Note: the PDK is modified. The flow below ran on ASAP7 with modified .lib files, in which the cells' delays, pin capacitances and power were randomly rescaled. The results are therefore not those of the original ASAP7. The other PDK files (.lef, .gds, wire RC) are unchanged.

--- config.mk ---
export PLATFORM = asap7
export DESIGN_NAME = shift_reg_sequencer
export DESIGN_NICKNAME = d
export VERILOG_FILES = /design/src/rtl/shift_reg_sequencer.sv
export SDC_FILE = /design/constraint.sdc
export NUM_CORES = 1
export LEC_CHECK = 0
export BUFFER_PORTS_ARGS = -buffer_cell BUFx2_ASAP7_75t_R
export CORE_ASPECT_RATIO = 0.7
export CORE_MARGIN = 1.5
export CORE_UTILIZATION = 55
export CORNER = WC
export CTS_CLUSTER_DIAMETER = 5
export DETAILED_ROUTE_END_ITERATION = 10
export PLACE_DENSITY_LB_ADDON = 0.1
export SYNTH_ARGS = -nofsm -noshare
export SYNTH_HDL_FRONTEND = slang
export SYNTH_SLANG_ARGS = --single-unit
export WC_NLDM_LIB_FILES = /design/modified/asap7sc7p5t_AO_RVT_SS_nldm_211120.lib /design/modified/asap7sc7p5t_INVBUF_RVT_SS_nldm_220122.lib /design/modified/asap7sc7p5t_OA_RVT_SS_nldm_211120.lib /design/modified/asap7sc7p5t_SIMPLE_RVT_SS_nldm_211120.lib /design/modified/asap7sc7p5t_SEQ_RVT_SS_nldm_220123.lib
--- constraint.sdc ---
# times in ps, capacitances in fF
create_clock -name clk -period 763 [get_ports clk]
set_input_delay 38.15 -clock clk [delete_from_list [all_inputs] [get_ports clk]]
set_output_delay 38.15 -clock clk [all_outputs]
set_load 3 [all_outputs]
--- src/rtl/shift_reg_sequencer.sv ---
// Command sequencer for the 4-bit shifting register: turns load/shift/rotate
// commands into cycle-by-cycle mode, serial-input and parallel-data controls.
module shift_reg_sequencer #(
  parameter int unsigned WIDTH = 4,
  parameter int unsigned CNT_W = 3
) (
  input  logic             clk,
  input  logic             reset_n,
  input  logic             cmd_valid,
  output logic             cmd_ready,
  input  logic [1:0]       cmd_op,
  input  logic [CNT_W-1:0] cmd_count,
  input  logic [WIDTH-1:0] cmd_data,
  input  logic             cmd_sin,
  input  logic             abort,
  input  logic [WIDTH-1:0] q,
  output logic [1:0]       mode,
  output logic             s_in,
  output logic [WIDTH-1:0] d_out,
  output logic             done,
  output logic [WIDTH-1:0] result
);

  typedef enum logic [1:0] {
    ST_IDLE   = 2'b00,
    ST_LOAD   = 2'b01,
    ST_SHIFT  = 2'b10,
    ST_FINISH = 2'b11
  } state_e;

  localparam logic [1:0] OP_LOAD   = 2'b00;
  localparam logic [1:0] OP_SHR    = 2'b10;
  localparam logic [1:0] OP_ROL    = 2'b11;
  localparam logic [1:0] MODE_HOLD = 2'b00;
  localparam logic [1:0] MODE_SHL  = 2'b01;
  localparam logic [1:0] MODE_SHR  = 2'b10;
  localparam logic [1:0] MODE_LOAD = 2'b11;

  state_e           state_q, state_d;
  logic [1:0]       op_q, op_d;
  logic [CNT_W-1:0] cnt_q, cnt_d;
  logic             sin_q, sin_d;
  logic [WIDTH-1:0] data_q, data_d;
  logic             done_q, done_d;
  logic [WIDTH-1:0] result_q, result_d;

  // State and command registers; reset overrides everything including abort.
  always_ff @(posedge clk) begin
    if (!reset_n) begin
      state_q  <= ST_IDLE;
      op_q     <= OP_LOAD;
      cnt_q    <= '0;
      sin_q    <= 1'b0;
      data_q   <= '0;
      done_q   <= 1'b0;
      result_q <= '0;
    end else begin
      state_q  <= state_d;
      op_q     <= op_d;
      cnt_q    <= cnt_d;
      sin_q    <= sin_d;
      data_q   <= data_d;
      done_q   <= done_d;
      result_q <= result_d;
    end
  end

  // Next-state and register control decode.
  always_comb begin
    state_d   = state_q;
    op_d      = op_q;
    cnt_d     = cnt_q;
    sin_d     = sin_q;
    data_d    = data_q;
    done_d    = 1'b0;
    result_d  = result_q;
    cmd_ready = 1'b0;
    mode      = MODE_HOLD;
    s_in      = 1'b0;

    case (state_q)
      ST_IDLE: begin
        cmd_ready = reset_n;
        if (cmd_valid && reset_n) begin
          op_d  = cmd_op;
          cnt_d = cmd_count;
          sin_d = cmd_sin;
          if (cmd_op == OP_LOAD) begin
            data_d  = cmd_data;
            state_d = ST_LOAD;
          end else if (cmd_count != '0) begin
            state_d = ST_SHIFT;
          end else begin
            state_d = ST_FINISH;
          end
        end
      end
      ST_LOAD: begin
        mode    = MODE_LOAD;
        state_d = abort ? ST_IDLE : ST_FINISH;
      end
      ST_SHIFT: begin
        mode  = (op_q == OP_SHR) ? MODE_SHR : MODE_SHL;
        // Rotate feeds the MSB straight back into the serial input.
        s_in  = (op_q == OP_ROL) ? q[WIDTH-1] : sin_q;
        cnt_d = cnt_q - CNT_W'(1);
        if (abort) begin
          state_d = ST_IDLE;
        end else if (cnt_q == CNT_W'(1)) begin
          state_d = ST_FINISH;
        end
      end
      ST_FINISH: begin
        done_d   = 1'b1;
        result_d = q;
        state_d  = ST_IDLE;
      end
      default: state_d = ST_IDLE;
    endcase
  end

  assign d_out  = data_q;
  assign done   = done_q;
  assign result = result_q;

endmodule

--- asap7_excerpts/config.mk ---
# Some lines of asap7/config.mk
# A value set with ?= is a default, which the design's own settings replace.
export DONT_USE_CELLS          = *x1p*_ASAP7* *xp*_ASAP7*
export DONT_USE_CELLS          += SDF* ICG*
export PLACE_DENSITY ?= 0.60
export MIN_ROUTING_LAYER       ?= M2
export MIN_CLK_ROUTING_LAYER   ?= M4
export MAX_ROUTING_LAYER       ?= M7
--- asap7_excerpts/tech.lef ---
# Some lines of asap7/lef/asap7_tech_1x_201209.lef
LAYER M2
  TYPE ROUTING ;
  DIRECTION HORIZONTAL ;
  WIDTH 0.018 ;
  PITCH 0.045 0.036 ;
END M2
LAYER M3
  TYPE ROUTING ;
  DIRECTION VERTICAL ;
  PITCH 0.036 ;
  WIDTH 0.018 ;
END M3
LAYER M4
  TYPE ROUTING ;
  DIRECTION HORIZONTAL ;
  PITCH 0.048 ;
  WIDTH 0.024 ;
END M4
LAYER M5
  TYPE ROUTING ;
  DIRECTION VERTICAL ;
  PITCH 0.048 ;
  WIDTH 0.024 ;
END M5
LAYER M6
  TYPE ROUTING ;
  DIRECTION HORIZONTAL ;
  PITCH 0.064 ;
  WIDTH 0.032 ;
END M6
LAYER M7
  TYPE ROUTING ;
  DIRECTION VERTICAL ;
  PITCH 0.064 ;
  WIDTH 0.032 ;
  TYPE ROUTING ;
  DIRECTION VERTICAL ;
END M7
# Some lines of asap7/lef/asap7sc7p5t_28_R_1x_220121a.lef
SITE asap7sc7p5t
  CLASS CORE ;
  SIZE 0.054 BY 0.270 ;
END asap7sc7p5t
--- asap7_excerpts/setRC.tcl ---
# Some lines of asap7/setRC.tcl
# Resistance in kohm and capacitance in fF, per um of wire. Final timing uses extracted values instead.
set_layer_rc -layer M2 -resistance 4.62311E-02 -capacitance 1.84542E-01
set_layer_rc -layer M3 -resistance 3.63251E-02 -capacitance 1.53955E-01
set_layer_rc -layer M4 -resistance 2.03083E-02 -capacitance 1.89434E-01
set_layer_rc -layer M5 -resistance 1.93005E-02 -capacitance 1.71593E-01
set_layer_rc -layer M6 -resistance 1.18619E-02 -capacitance 1.76146E-01
set_layer_rc -layer M7 -resistance 1.25311E-02 -capacitance 1.47030E-01
set_wire_rc -signal -resistance 3.23151E-02 -capacitance 1.73323E-01
set_wire_rc -clock -resistance 5.13971E-02 -capacitance 1.44549E-01
--- asap7_excerpts/modified/cells.lib ---
/* modified .lib: these are not the original PDK's values */
/* An excerpt, not the whole library; the values are the modified ones that the flow read. Cells:
   for some kinds of gate, the type with the most total area after synthesis of run 1. Some cells of
   the worst setup path after synthesis of run 1 are included. Delay tables are given for some arcs
   of that path, cut to the rows and columns near its slews and loads. Further tables are examples,
   with their first few index points only. Units and nominal conditions, the same in each file, are
   given once. Everything else is left out. */
/* /design/modified/asap7sc7p5t_AO_RVT_SS_nldm_211120.lib (modified) */
library (asap7sc7p5t_AO_RVT_SS_nldm_211120) {
  delay_model : table_lookup;
  capacitive_load_unit (1,ff);
  leakage_power_unit : "1pW";
  time_unit : "1ps";
  voltage_unit : "1V";
  nom_voltage : 0.63;
  lu_table_template (delay_template_7x7_x1) {
    variable_1 : input_net_transition;
    variable_2 : total_output_net_capacitance;
  }
  power_lut_template (power_template_7x7_x1) {
    variable_1 : input_transition_time;
    variable_2 : total_output_net_capacitance;
  }
  cell (AO21x1_ASAP7_75t_R) {
    area : 0.08748;
    leakage_power () {
      value : 2233.8;
    }
    pin (Y) {
      direction : output;
      function : "(A1 * A2) + (B)";
      timing () {
        related_pin : "A2";
        timing_sense : positive_unate;
        timing_type : combinational;
        cell_fall (delay_template_7x7_x1) {
          index_1 ("10, 20, 40");
          index_2 ("0.72, 1.44");
          values ( \
            "53.0679, 61.2304", \
            "58.2085, 66.3518", \
            "68.4449, 76.4804" \
          );
        }
      }
      internal_power () {
        related_pin : "B";
        when : "(!A1 * !A2)";
        rise_power (power_template_7x7_x1) {
          index_1 ("5, 10, 20");
          index_2 ("0.72, 1.44");
          values ( \
            "0.078439, 0.0810122", \
            "0.0761669, 0.0788396", \
            "0.0719894, 0.0743542" \
          );
        }
      }
    }
    pin (A1) {
      direction : input;
      capacitance : 0.39617;
    }
    pin (A2) {
      direction : input;
      capacitance : 0.406754;
    }
    pin (B) {
      direction : input;
      capacitance : 0.407439;
    }
  }
}
/* /design/modified/asap7sc7p5t_INVBUF_RVT_SS_nldm_220122.lib (modified) */
library (asap7sc7p5t_INVBUF_RVT_SS_nldm_211120) {
  lu_table_template (delay_template_7x7_x1) {
    variable_1 : input_net_transition;
    variable_2 : total_output_net_capacitance;
  }
  cell (BUFx2_ASAP7_75t_R) {
    area : 0.0729;
    leakage_power () {
      value : 1452.14;
    }
    pin (Y) {
      direction : output;
      function : "A";
      timing () {
        related_pin : "A";
        timing_sense : positive_unate;
        timing_type : combinational;
        cell_fall (delay_template_7x7_x1) {
          index_1 ("20, 40, 80, 160");
          index_2 ("2.88, 5.76");
          values ( \
            "57.9148, 70.0811", \
            "68.7541, 80.872", \
            "86.3185, 98.9028", \
            "109.481, 122.725" \
          );
        }
      }
    }
    pin (A) {
      direction : input;
      capacitance : 0.43559;
    }
  }
  cell (INVx1_ASAP7_75t_R) {
    area : 0.04374;
    leakage_power () {
      value : 968.806;
    }
    pin (Y) {
      direction : output;
      function : "!A";
      timing () {
        related_pin : "A";
        timing_sense : negative_unate;
        timing_type : combinational;
        cell_rise (delay_template_7x7_x1) {
          index_1 ("5, 10, 20");
          index_2 ("0.72, 1.44, 2.88");
          values ( \
            "9.83667, 14.4771, 23.6399", \
            "11.5884, 16.2608, 25.4342", \
            "15.0579, 19.8285, 29.0224" \
          );
        }
      }
    }
    pin (A) {
      direction : input;
      capacitance : 0.457225;
    }
  }
}
/* /design/modified/asap7sc7p5t_OA_RVT_SS_nldm_211120.lib (modified) */
library (asap7sc7p5t_OA_RVT_SS_nldm_211120) {
  lu_table_template (delay_template_7x7_x1) {
    variable_1 : input_net_transition;
    variable_2 : total_output_net_capacitance;
  }
  power_lut_template (power_template_7x7_x1) {
    variable_1 : input_transition_time;
    variable_2 : total_output_net_capacitance;
  }
  cell (OA211x2_ASAP7_75t_R) {
    area : 0.11664;
    leakage_power () {
      value : 1885.56;
    }
    pin (Y) {
      direction : output;
      function : "(A1 * B * C) + (A2 * B * C)";
      timing () {
        related_pin : "A1";
        timing_sense : positive_unate;
        timing_type : combinational;
        cell_rise (delay_template_7x7_x1) {
          index_1 ("5, 10, 20");
          index_2 ("1.44, 2.88, 5.76");
          values ( \
            "45.0223, 52.7865, 65.7831", \
            "46.6735, 54.4186, 67.4309", \
            "50.1974, 57.9651, 70.9547" \
          );
        }
      }
      internal_power () {
        related_pin : "C";
        when : "(!A1 * A2 * B)";
        rise_power (power_template_7x7_x1) {
          index_1 ("5, 10, 20");
          index_2 ("1.44, 2.88");
          values ( \
            "0.147088, 0.150943", \
            "0.146397, 0.150262", \
            "0.145179, 0.149351" \
          );
        }
      }
    }
    pin (A1) {
      direction : input;
      capacitance : 0.452518;
    }
    pin (A2) {
      direction : input;
      capacitance : 0.481403;
    }
    pin (B) {
      direction : input;
      capacitance : 0.364942;
    }
    pin (C) {
      direction : input;
      capacitance : 0.375156;
    }
  }
}
/* /design/modified/asap7sc7p5t_SIMPLE_RVT_SS_nldm_211120.lib (modified) */
library (asap7sc7p5t_SIMPLE_RVT_SS_nldm_211120) {
  lu_table_template (delay_template_7x7_x1) {
    variable_1 : input_net_transition;
    variable_2 : total_output_net_capacitance;
  }
  cell (AND2x2_ASAP7_75t_R) {
    area : 0.08748;
    pin (Y) {
      direction : output;
      function : "(A * B)";
      timing () {
        related_pin : "A";
        timing_sense : positive_unate;
        timing_type : combinational;
        cell_fall (delay_template_7x7_x1) {
          index_1 ("40, 80, 160");
          index_2 ("1.44, 2.88");
          values ( \
            "56.6973, 63.0406", \
            "72.9499, 79.6078", \
            "94.8059, 102.114" \
          );
        }
      }
    }
    pin (A) {
      direction : input;
      capacitance : 0.371422;
    }
    pin (B) {
      direction : input;
      capacitance : 0.407022;
    }
  }
  cell (AND3x1_ASAP7_75t_R) {
    area : 0.08748;
    leakage_power () {
      value : 1975.22;
    }
    pin (Y) {
      direction : output;
      function : "(A * B * C)";
    }
    pin (A) {
      direction : input;
      capacitance : 0.455394;
    }
    pin (B) {
      direction : input;
      capacitance : 0.42424;
    }
    pin (C) {
      direction : input;
      capacitance : 0.423585;
    }
  }
  cell (NAND2x1_ASAP7_75t_R) {
    area : 0.08748;
    leakage_power () {
      value : 1244.28;
    }
    pin (Y) {
      direction : output;
      function : "(!A) + (!B)";
      timing () {
        related_pin : "A";
        timing_sense : negative_unate;
        timing_type : combinational;
        cell_rise (delay_template_7x7_x1) {
          index_1 ("5, 10, 20");
          index_2 ("0.72, 1.44");
          values ( \
            "22.6443, 29.8245", \
            "25.1316, 32.3734", \
            "30.4833, 37.6812" \
          );
        }
      }
    }
    pin (A) {
      direction : input;
      capacitance : 0.786164;
    }
    pin (B) {
      direction : input;
      capacitance : 0.785777;
    }
  }
  cell (NOR2x1_ASAP7_75t_R) {
    area : 0.08748;
    leakage_power () {
      value : 1122.6;
    }
    pin (Y) {
      direction : output;
      function : "(!A * !B)";
      timing () {
        related_pin : "A";
        timing_sense : negative_unate;
        timing_type : combinational;
        cell_rise (delay_template_7x7_x1) {
          index_1 ("5, 10, 20");
          index_2 ("0.72, 1.44");
          values ( \
            "22.3115, 29.7517", \
            "24.9229, 32.4182", \
            "29.4435, 36.9949" \
          );
        }
      }
    }
    pin (A) {
      direction : input;
      capacitance : 0.874391;
    }
    pin (B) {
      direction : input;
      capacitance : 0.888758;
    }
  }
  cell (OR3x1_ASAP7_75t_R) {
    area : 0.08748;
    leakage_power () {
      value : 1177.71;
    }
    pin (Y) {
      direction : output;
      function : "(A) + (B) + (C)";
      timing () {
        related_pin : "A";
        timing_sense : positive_unate;
        timing_type : combinational;
        cell_rise (delay_template_7x7_x1) {
          index_1 ("5, 10");
          index_2 ("0.72, 1.44");
          values ( \
            "27.7212, 34.7439", \
            "30.2342, 37.2915" \
          );
        }
      }
    }
    pin (A) {
      direction : input;
      capacitance : 0.549179;
    }
    pin (B) {
      direction : input;
      capacitance : 0.510903;
    }
    pin (C) {
      direction : input;
      capacitance : 0.511424;
    }
  }
  cell (XNOR2x2_ASAP7_75t_R) {
    area : 0.16038;
    leakage_power () {
      value : 3017.56;
    }
    pin (Y) {
      direction : output;
      function : "(A * B) + (!A * !B)";
      timing () {
        related_pin : "A";
        timing_sense : positive_unate;
        timing_type : combinational;
        when : "B";
        cell_rise (delay_template_7x7_x1) {
          index_1 ("5, 10, 20");
          index_2 ("1.44, 2.88, 5.76");
          values ( \
            "32.5482, 38.5549, 48.9336", \
            "33.8989, 39.9078, 50.2875", \
            "36.5612, 42.5591, 52.942" \
          );
        }
      }
    }
    pin (A) {
      direction : input;
      capacitance : 0.820994;
    }
    pin (B) {
      direction : input;
      capacitance : 0.7815;
    }
  }
}
/* /design/modified/asap7sc7p5t_SEQ_RVT_SS_nldm_220123.lib (modified) */
library (asap7sc7p5t_SEQ_RVT_SS_nldm_220123) {
  lu_table_template (delay_template_7x7) {
    variable_1 : input_net_transition;
    variable_2 : total_output_net_capacitance;
  }
  power_lut_template (passive_power_template_7x1) {
    variable_1 : input_transition_time;
  }
  cell (DFFHQNx1_ASAP7_75t_R) {
    area : 0.2916;
    leakage_power () {
      value : 3085.28;
    }
    pin (QN) {
      direction : output;
      function : "IQN";
      timing () {
        related_pin : "CLK";
        timing_sense : non_unate;
        timing_type : rising_edge;
        cell_fall (delay_template_7x7) {
          index_1 ("5, 10, 20");
          index_2 ("2.88, 5.76");
          values ( \
            "90.3294, 109.369", \
            "92.1511, 111.196", \
            "95.7604, 114.813" \
          );
        }
      }
    }
    pin (CLK) {
      direction : input;
      capacitance : 0.339445;
      internal_power () {
        when : "(!D * !QN)";
        fall_power (passive_power_template_7x1) {
          index_1 ("5, 10");
          values ( \
            "0.356529, 0.354867" \
          );
        }
      }
    }
    pin (D) {
      direction : input;
      capacitance : 0.398792;
    }
    ff (IQN,IQNN) {
      clocked_on : "CLK";
      next_state : "!D";
    }
  }
}
Results with the modified .lib:
# [Word-level counts from Yosys, hierarchy flattened]
# Index checks and enable logic that the tools add are counted.
[word_totals] regBits=17 memories=0 latchBits=0 ram_bits=0 out_inout_bits=13 mem_bits_ro=0 wordCells=40
[classes] n_mux=15 div=0 multipliers=0 shifts=0 n_lt_le_gt_ge=0 bitwise_logic=0 n_eq_ne=8 n_addsub=1 reduce_logical=9
[ops] op="$mux W2" n=6
[ops] op="$eq A2 B2 Y1 const B" n=4
[ops] op="$pmux W2 S4" n=1
[ops] op="$pmux W3 S2" n=1
[ops] op="$reduce_and A2 Y1" n=3
[ops] op="$mux W1" n=5
[ops] op="$logic_not A2 Y1" n=2
[ops] op="$pmux W2 S2" n=1
[ops] op="$eq A3 B1 Y1 const B" n=1
[ops] op="$mux W3" n=1
[ops] op="$ne A3 B3 Y1 const B" n=1
[ops] op="$reduce_and A3 Y1" n=1
[ops] op="$reduce_bool A3 Y1" n=1
[ops] op="$sub A3 B1 Y3 const B" n=1
[ops] op="$eq A2 B1 Y1 const B" n=1
[ops] op="$ne A2 B2 Y1 const B" n=1
[ops] op="$reduce_bool A2 Y1" n=1
[ops] op="$logic_and A1 B1 Y1" n=1

# [Longest topological paths before layout]
# Gate-level depths: netlist of run 1.
[logic_depth] word_depth=5 depth_mapped=5 depth_no_buf=4

# [Worst setup path before layout of run 1]
# No wires, ideal clock.
[synth_path] path_type="register to output" startpoint="reg state_q[0]" endpoint="out mode[0]" arrival_ps=361.8 required_time_ps=724.8 setup_slack_ps=363.1 n_path_buf=2 path_stages_with_launch=5 cell_sequence="DFFHQNx1 > BUFx2 > AND2x2 > AO21x1 > BUFx2"
[synth_between] elab_chain_cells=2
[synth_rtl] item="start: declaration" line="39" text="state_e state_q, state_d;"
[synth_rtl] item="start signal: assignment" line="58" text="state_q <= state_d;"
[synth_rtl] item="$eq A2 B2 Y1 / $eq A2 B1 Y1 (equally long branches)" line="81" text="case (state_q)"
[synth_rtl] item="$pmux W2 S2 *" line="81"
[synth_rtl] item="end: declaration" line="17" text="output logic [1:0] mode,"
# Mark *: on every way between the ends. The rest lies on a longest branch, timed or not.

# [Final worst setup path of run 1]
# Ends and elaborated chain as after synthesis.

# [Use of the excerpt's cells after synthesis of run 1]
[synth_cells_by_type] cell="DFFHQNx1" n=17 area_um2=4.957
[synth_cells_by_type] cell="AO21x1" n=12 area_um2=1.050
[synth_cells_by_type] cell="OA211x2" n=9 area_um2=1.050
[synth_cells_by_type] cell="BUFx2" n=14 area_um2=1.021
[synth_cells_by_type] cell="INVx1" n=20 area_um2=0.875
[synth_cells_by_type] cell="AND3x1" n=8 area_um2=0.700
[synth_cells_by_type] cell="OR3x1" n=8 area_um2=0.700
[synth_cells_by_type] cell="NAND2x1" n=5 area_um2=0.437
[synth_cells_by_type] cell="AND2x2" n=4 area_um2=0.350
[synth_cells_by_type] cell="NOR2x1" n=2 area_um2=0.175
[synth_cells_by_type] cell="XNOR2x2" n=1 area_um2=0.160
[synth_cells_by_type] cell="other types (12)" n=21 area_um2=2.216
[synth_cells_by_type] cell="all cells" n=121 area_um2=13.691

# [Cell delays on the worst setup path before layout of run 1]
# No wires, ideal clock.
[synth_path_start] path_type="register to output" launch_clk_at_ps=0.0
[synth_path_arcs] cell="DFFHQNx1" pins="CLK to QN" edge_in_out="rise to fall" input_slew_ps=0.0 load_fF=3.49 arc_delay_ps=92.6
[synth_path_arcs] cell="BUFx2" pins="A to Y" edge_in_out="fall to fall" input_slew_ps=60.6 load_fF=5.32 arc_delay_ps=88.3
[synth_path_arcs] cell="AND2x2" pins="A to Y" edge_in_out="fall to fall" input_slew_ps=53.2 load_fF=1.81 arc_delay_ps=63.7
[synth_path_arcs] cell="AO21x1" pins="A2 to Y" edge_in_out="fall to fall" input_slew_ps=24.5 load_fF=0.44 arc_delay_ps=57.3
[synth_path_arcs] cell="BUFx2" pins="A to Y" edge_in_out="fall to fall" input_slew_ps=22.7 load_fF=3.00 arc_delay_ps=59.9
[synth_capture] arrival_ps=361.8 required_time_ps=724.9 setup_slack_ps=363.1

Results with the modified .lib:
==> results of run 1 <==
cells in the mapped netlist, types with 2 or more instances:
cell type | instances | share of area [%]
AND4x1 | 2 | 1.5
AO21x1 | 12 | 7.7
OA21x2 | 4 | 3.0
NOR2x1 | 2 | 1.3
BUFx2 | 14 | 7.5
AND3x1 | 8 | 5.1
OA211x2 | 9 | 7.7
OR3x1 | 8 | 5.1
DFFHQNx1 | 17 | 36
AND2x2 | 4 | 2.6
NAND2x1 | 5 | 3.2
INVx1 | 20 | 6.4
BUFx3 | 6 | 3.8
area by class of cell:
| cell class | instances | area [um2] |
|---|---|---|
| repair buffers | 37 | 2.70 |
| well taps | 30 | 0.875 |
| fillers | 148 | 8.05 |
| clock buffers | 4 | 0.292 |
| multi-input cells | 64 | 6.31 |
| inverters | 20 | 0.875 |
| flip-flops and latches | 17 | 4.96 |
per-layer routing:
layer	vias up	part of all wire, %	track usage [%]
M4	22	11	2.87
M7	-	0	0
M2	525	38	10.6
M1	431	-	-
M3	61	42	9.00
M6	0	0	0
M5	0	7.9	2.74
per-stage QoR:
step                      total power [mW]  std cells  util (%)
after global placement              0.0358        161      63.2
after CTS                           0.0454        166      64.7
final                               0.0457        172      66.5
after global routing                0.0475        172      66.5
after floorplan                     0.0346        121         -
after detailed placement            0.0361        161      63.2
critical path, cell delays in order (launching register included):
cell	delay, ps
DFFHQNx1	156
INVx1	56
AND2x2	67
AO21x1	63
BUFx2	61
logic make-up (layout without fill, tap and decap cells):
logic type                Yosys count  count (layout)  synth area share [%]
AOI/OAI and AO/OA                  28              28                  21.0
and+or+nand+nor                    35              35                  24.0
DFF                                17              17                  36.2
buffers and inverters              40              61                  17.7
xor gates and xnor gates            1               1                  1.17
path summary, 6_finish.rpt:
path,cells after the start,to,start,slack [ps]
min,4,cnt_q[2],cmd_count[2],16
max,4,mode[0],state_q[0],224
max reg2reg,4,cnt_q[2],state_q[0],308
min reg2reg,2,result[1],result[1],121
sequential cells by signal, summed over array words and instances (netlist names):
| register | count |
|---|---|
| cnt_q | 3 |
| done | 1 |
| sin_q | 1 |
| result | 4 |
| op_q | 2 |
| state_q | 2 |
| d_out | 4 |
cells in the final DEF, fill, tap and decap left out, types with 2 or more instances in the layout:
cell | netlist | layout
BUFx2 | 14 | 41
INVx1 | 20 | 20
DFFHQNx1 | 17 | 17
AO21x1 | 12 | 12
OA211x2 | 9 | 9
AND3x1 | 8 | 8
OR3x1 | 8 | 8
NAND2x1 | 5 | 5
AND2x2 | 4 | 4
OA21x2 | 4 | 4
NOR2x1 | 2 | 2
AND4x1 | 2 | 2
where the power goes:
group / internal [mW] / switching [mW] / total [mW]
sequential: 0.0185 / 0.00205 / 0.0206
clock: 0.00460 / 0.00521 / 0.00981
combinational: 0.00872 / 0.00634 / 0.0152
==> flow_metrics.tcl, run 1 <==
set metrics [dict create \
    outcome "finished, final reports clean" \
    routed_via_density 6.04 \
    critPathLaunchType "register" \
    design_area_um2 16.0 \
    syn_inst 121 \
    post_cts_resized 0 \
    vias 1039 \
    fin_setup_tns_ps 0 \
    netlist_area_um2 13.7 \
    rows 15 \
    dp_slack_ps 324 \
    synth.distinct_cells 23 \
    syn-num-nets 139 \
    drc 0 \
    clk_pin_slew_worst_paths_ps 58 \
    leakage_nw 200 \
    worst_pin_slew_ps 164 \
    tritoncts.num_buffers 3 \
    ant_nets 0 \
    m4_length_um 28 \
    pin_count 31 \
    drtPass1Iterations 2 \
    grt_max_degree 21 \
    period_share_pct 70.7 \
    critPathRequiredTime_ps 725 \
    cts.sinks 17 \
    final-setup-viol-count 0 \
    htreeDepth 1 \
    grt_pass1_vias 1004 \
    numPortBuffers 30 \
    finalClockSkew_ps 6.20 \
    grt_overflow 0 \
    grt_use_total_pct 5.11 \
    yosys_warnings 1 \
    wl_m3_um 107 \
    power_density_nw_per_um2 2850 \
    start_util_pct 56.9 \
    ys.flop_type "DFFHQNx1" \
    timing_hold_violations_final 0 \
    cp_max_fo 16 \
    hp-class "in2reg" \
    ctsHoldBuffers 1 \
    arrival_ps 501 \
    cts_tree "built" \
    wl_per_cell_um 1.47 \
    drtIter0Drc 23 \
    die_h_um 7.17 \
    clk_latency_ps 98 \
    dieArea_um2 64.3 \
    drv_cap 0 \
    antenna_cells 0 \
    dpl_cell_area_um2 15.2 \
    final_max_slew_viol_count 0 \
    drive_gt1_share_pct 44.4 \
    dieWidth_um 8.96 \
    setup_slack_ps 224 \
    synth-seq-area-share_pct 36.2 \
    wl_m2_um 96 \
    core_um2 24.1 \
    crit_type "reg2out" \
    ys_ff_latch 17 \
    fin_crit_ps 539 \
    wl_um 253 \
    gp_congestion 0.476 \
    hpwlAfterDp_um 202 \
    areaGrowthSynthToFinish_pct 16.9 \
    syn_area_per_cell_um2 0.113 \
    grt_pass1_wl_um 408 \
    ir_drop_v 0.000631 \
    async_reset_ff_share_pct 0 \
    clockRootBuffer "BUFx2" \
    ctsLongestPathBuffers 2 \
    num-nets-final 161 \
    crit_path_end_kind "primary output" \
    slew_headroom_pct 48.7 \
    cts_setup_buffers 0 \
    timing.hold.ws_ps 16.1 \
    fmaxAchievable_mhz 1850 \
    rsz0062_at_grt "no" \
]
Note: power is estimated with default switching activity, not from simulation.
==> inputs of run 2 (changes only) <==
--- a/config.mk
+++ b/config.mk
@@ -8,7 +8,7 @@
 export BUFFER_PORTS_ARGS = -buffer_cell BUFx2_ASAP7_75t_R
 export CORE_ASPECT_RATIO = 0.7
 export CORE_MARGIN = 1.5
-export CORE_UTILIZATION = 55
+export CORE_UTILIZATION = 52
 export CORNER = WC
 export CTS_CLUSTER_DIAMETER = 5
 export DETAILED_ROUTE_END_ITERATION = 10
==> constraint.sdc (replaced) <==
# times in ps, capacitances in fF
create_clock -name clk -period 545 [get_ports clk]
set_input_delay 27.25 -clock clk [delete_from_list [all_inputs] [get_ports clk]]
set_output_delay 27.25 -clock clk [all_outputs]
set_load 3 [all_outputs]
Results with the modified .lib:
==> run 2 against run 1 <==
Setup slack got worse by 180 ps; design area rose by 0.64%; via count fell by 3.6%; largest power group unchanged.
==> flow_metrics.tcl, run 2 (synthesis results as in run 1) <==
set metrics [dict create \
    wl_per_cell_um 1.41 \
    arrival_ps 477 \
    dpl.cell_count 162 \
    cts_setup_buffers 0 \
    pin_count 31 \
    finalClockSkew_ps 6.67 \
    rows 15 \
    die_h_um 7.29 \
    ant_nets 0 \
    gp_congestion 0.469 \
    timing_hold_violations_final 0 \
    clk_latency_ps 96 \
    hpwlAfterDp_um 196 \
    worst_pin_slew_ps 143 \
    drtIter0Drc 23 \
    final_util_pct 65.2 \
    areaGrowthSynthToFinish_pct 17.7 \
    grt_use_total_pct 4.60 \
    final_cells 173 \
    critPathLaunchType "register" \
    critPathRequiredTime_ps 518 \
    setup_slack_ps 40.5 \
    power.total_mw 0.0636 \
    slew_headroom_pct 55.4 \
    rr_startpoint "state_q[0]" \
    cpMaxStageDelayCell "DFFHQNx2" \
    grt_pass1_wl_um 399 \
    max_stage_delay_ps 139 \
    crit_path_end_kind "primary output" \
    critPathTopFamily "flip-flops" \
    period_share_pct 92.6 \
    clockRootBuffer "BUFx2" \
    cp_num_buf_inv 2 \
    vias 1002 \
    ctsLongestPathBuffers 2 \
    dieWidth_um 9.13 \
    grt_max_degree 21 \
    start_util_pct 55.4 \
    num-nets-final 162 \
    grt_overflow 0 \
    final-setup-viol-count 0 \
    design_area_um2 16.1 \
    numPortBuffers 30 \
    drive_gt1_share_pct 45.5 \
    fmaxAchievable_mhz 1980 \
    wl_um 244 \
    timing.hold.ws_ps 7.96 \
    drc 0 \
    fin_setup_tns_ps 0 \
    min_from "cmd_count[2]" \
    drv_cap 0 \
    htreeDepth 1 \
    cp_max_fo 14 \
    dieArea_um2 66.6 \
    outcome "finished, final reports clean" \
    dp_slack_ps 124 \
    ir_drop_v 0.00107 \
    cts_tree "built" \
    most-common-layout-cells "41 x BUFx2, 20 x INVx1, 16 x DFFHQNx1" \
    routed_via_density 5.79 \
    antenna_cells 0 \
    clk_pin_slew_worst_paths_ps 57 \
    final_max_slew_viol_count 0 \
    rsz0062_at_grt "no" \
    tritoncts.num_buffers 3 \
    dpl_cell_area_um2 15.3 \
    hp-class "in2reg" \
    drtPass1Iterations 2 \
    fin_crit_ps 505 \
    cp_cell_sequence "INVx1 > AND2x2 > AO21x1 > BUFx2" \
    cts.sinks 17 \
    layout_commonest_cell "BUFx2" \
    core_um2 24.7 \
    grt_pass1_vias 988 \
    power_density_nw_per_um2 3950 \
    crit_type "reg2out" \
    worstSetupStartpoint "state_q[1]" \
    leakage_nw 202 \
]
==> run 2: metal layers <==
layer,GRT usage [%],wire length [um]
M2,9.28,99
M3,8.51,104
M4,2.75,21
M5,2.08,18
M6,0,0
M7,0,0
==> run 2: report_power, final <==
part | leakage, nW | internal [mW] | switching (mW)
clock | 2.90 | 0.00643 | 0.00693
sequential | 44.6 | 0.0260 | 0.00242
combinational | 154 | 0.0124 | 0.00924
==> run 2: repair_timing <==
item,in CTS,in global routing
endpoints found under the setup margin,0,2
gates resized for setup,0,1
hold buffers,7,0
hold endpoints to repair,7,0
==> run 2: final cells by class <==
cell class,count,area [um2]
fillers,158,8.60
repair buffers,38,2.78
clock buffers,4,0.292
flip-flops and latches,17,4.97
inverters,20,0.875
multi-input cells,64,6.31
well taps,30,0.875
==> run 2: worst min-delay path, stage by stage <==
cell,delay [ps]
BUFx2,39
INVx1,14
NAND2x1,19
AND4x1,33
==> run 2: worst paths after layout <==
kind	endpoint	slack (ps)	cells past startpoint
hold reg to reg	result[2]	121	2
setup reg to reg	d_out[2]	138	4
hold / removal	cnt_q[2]	8	4
setup / recovery	mode[0]	40	4
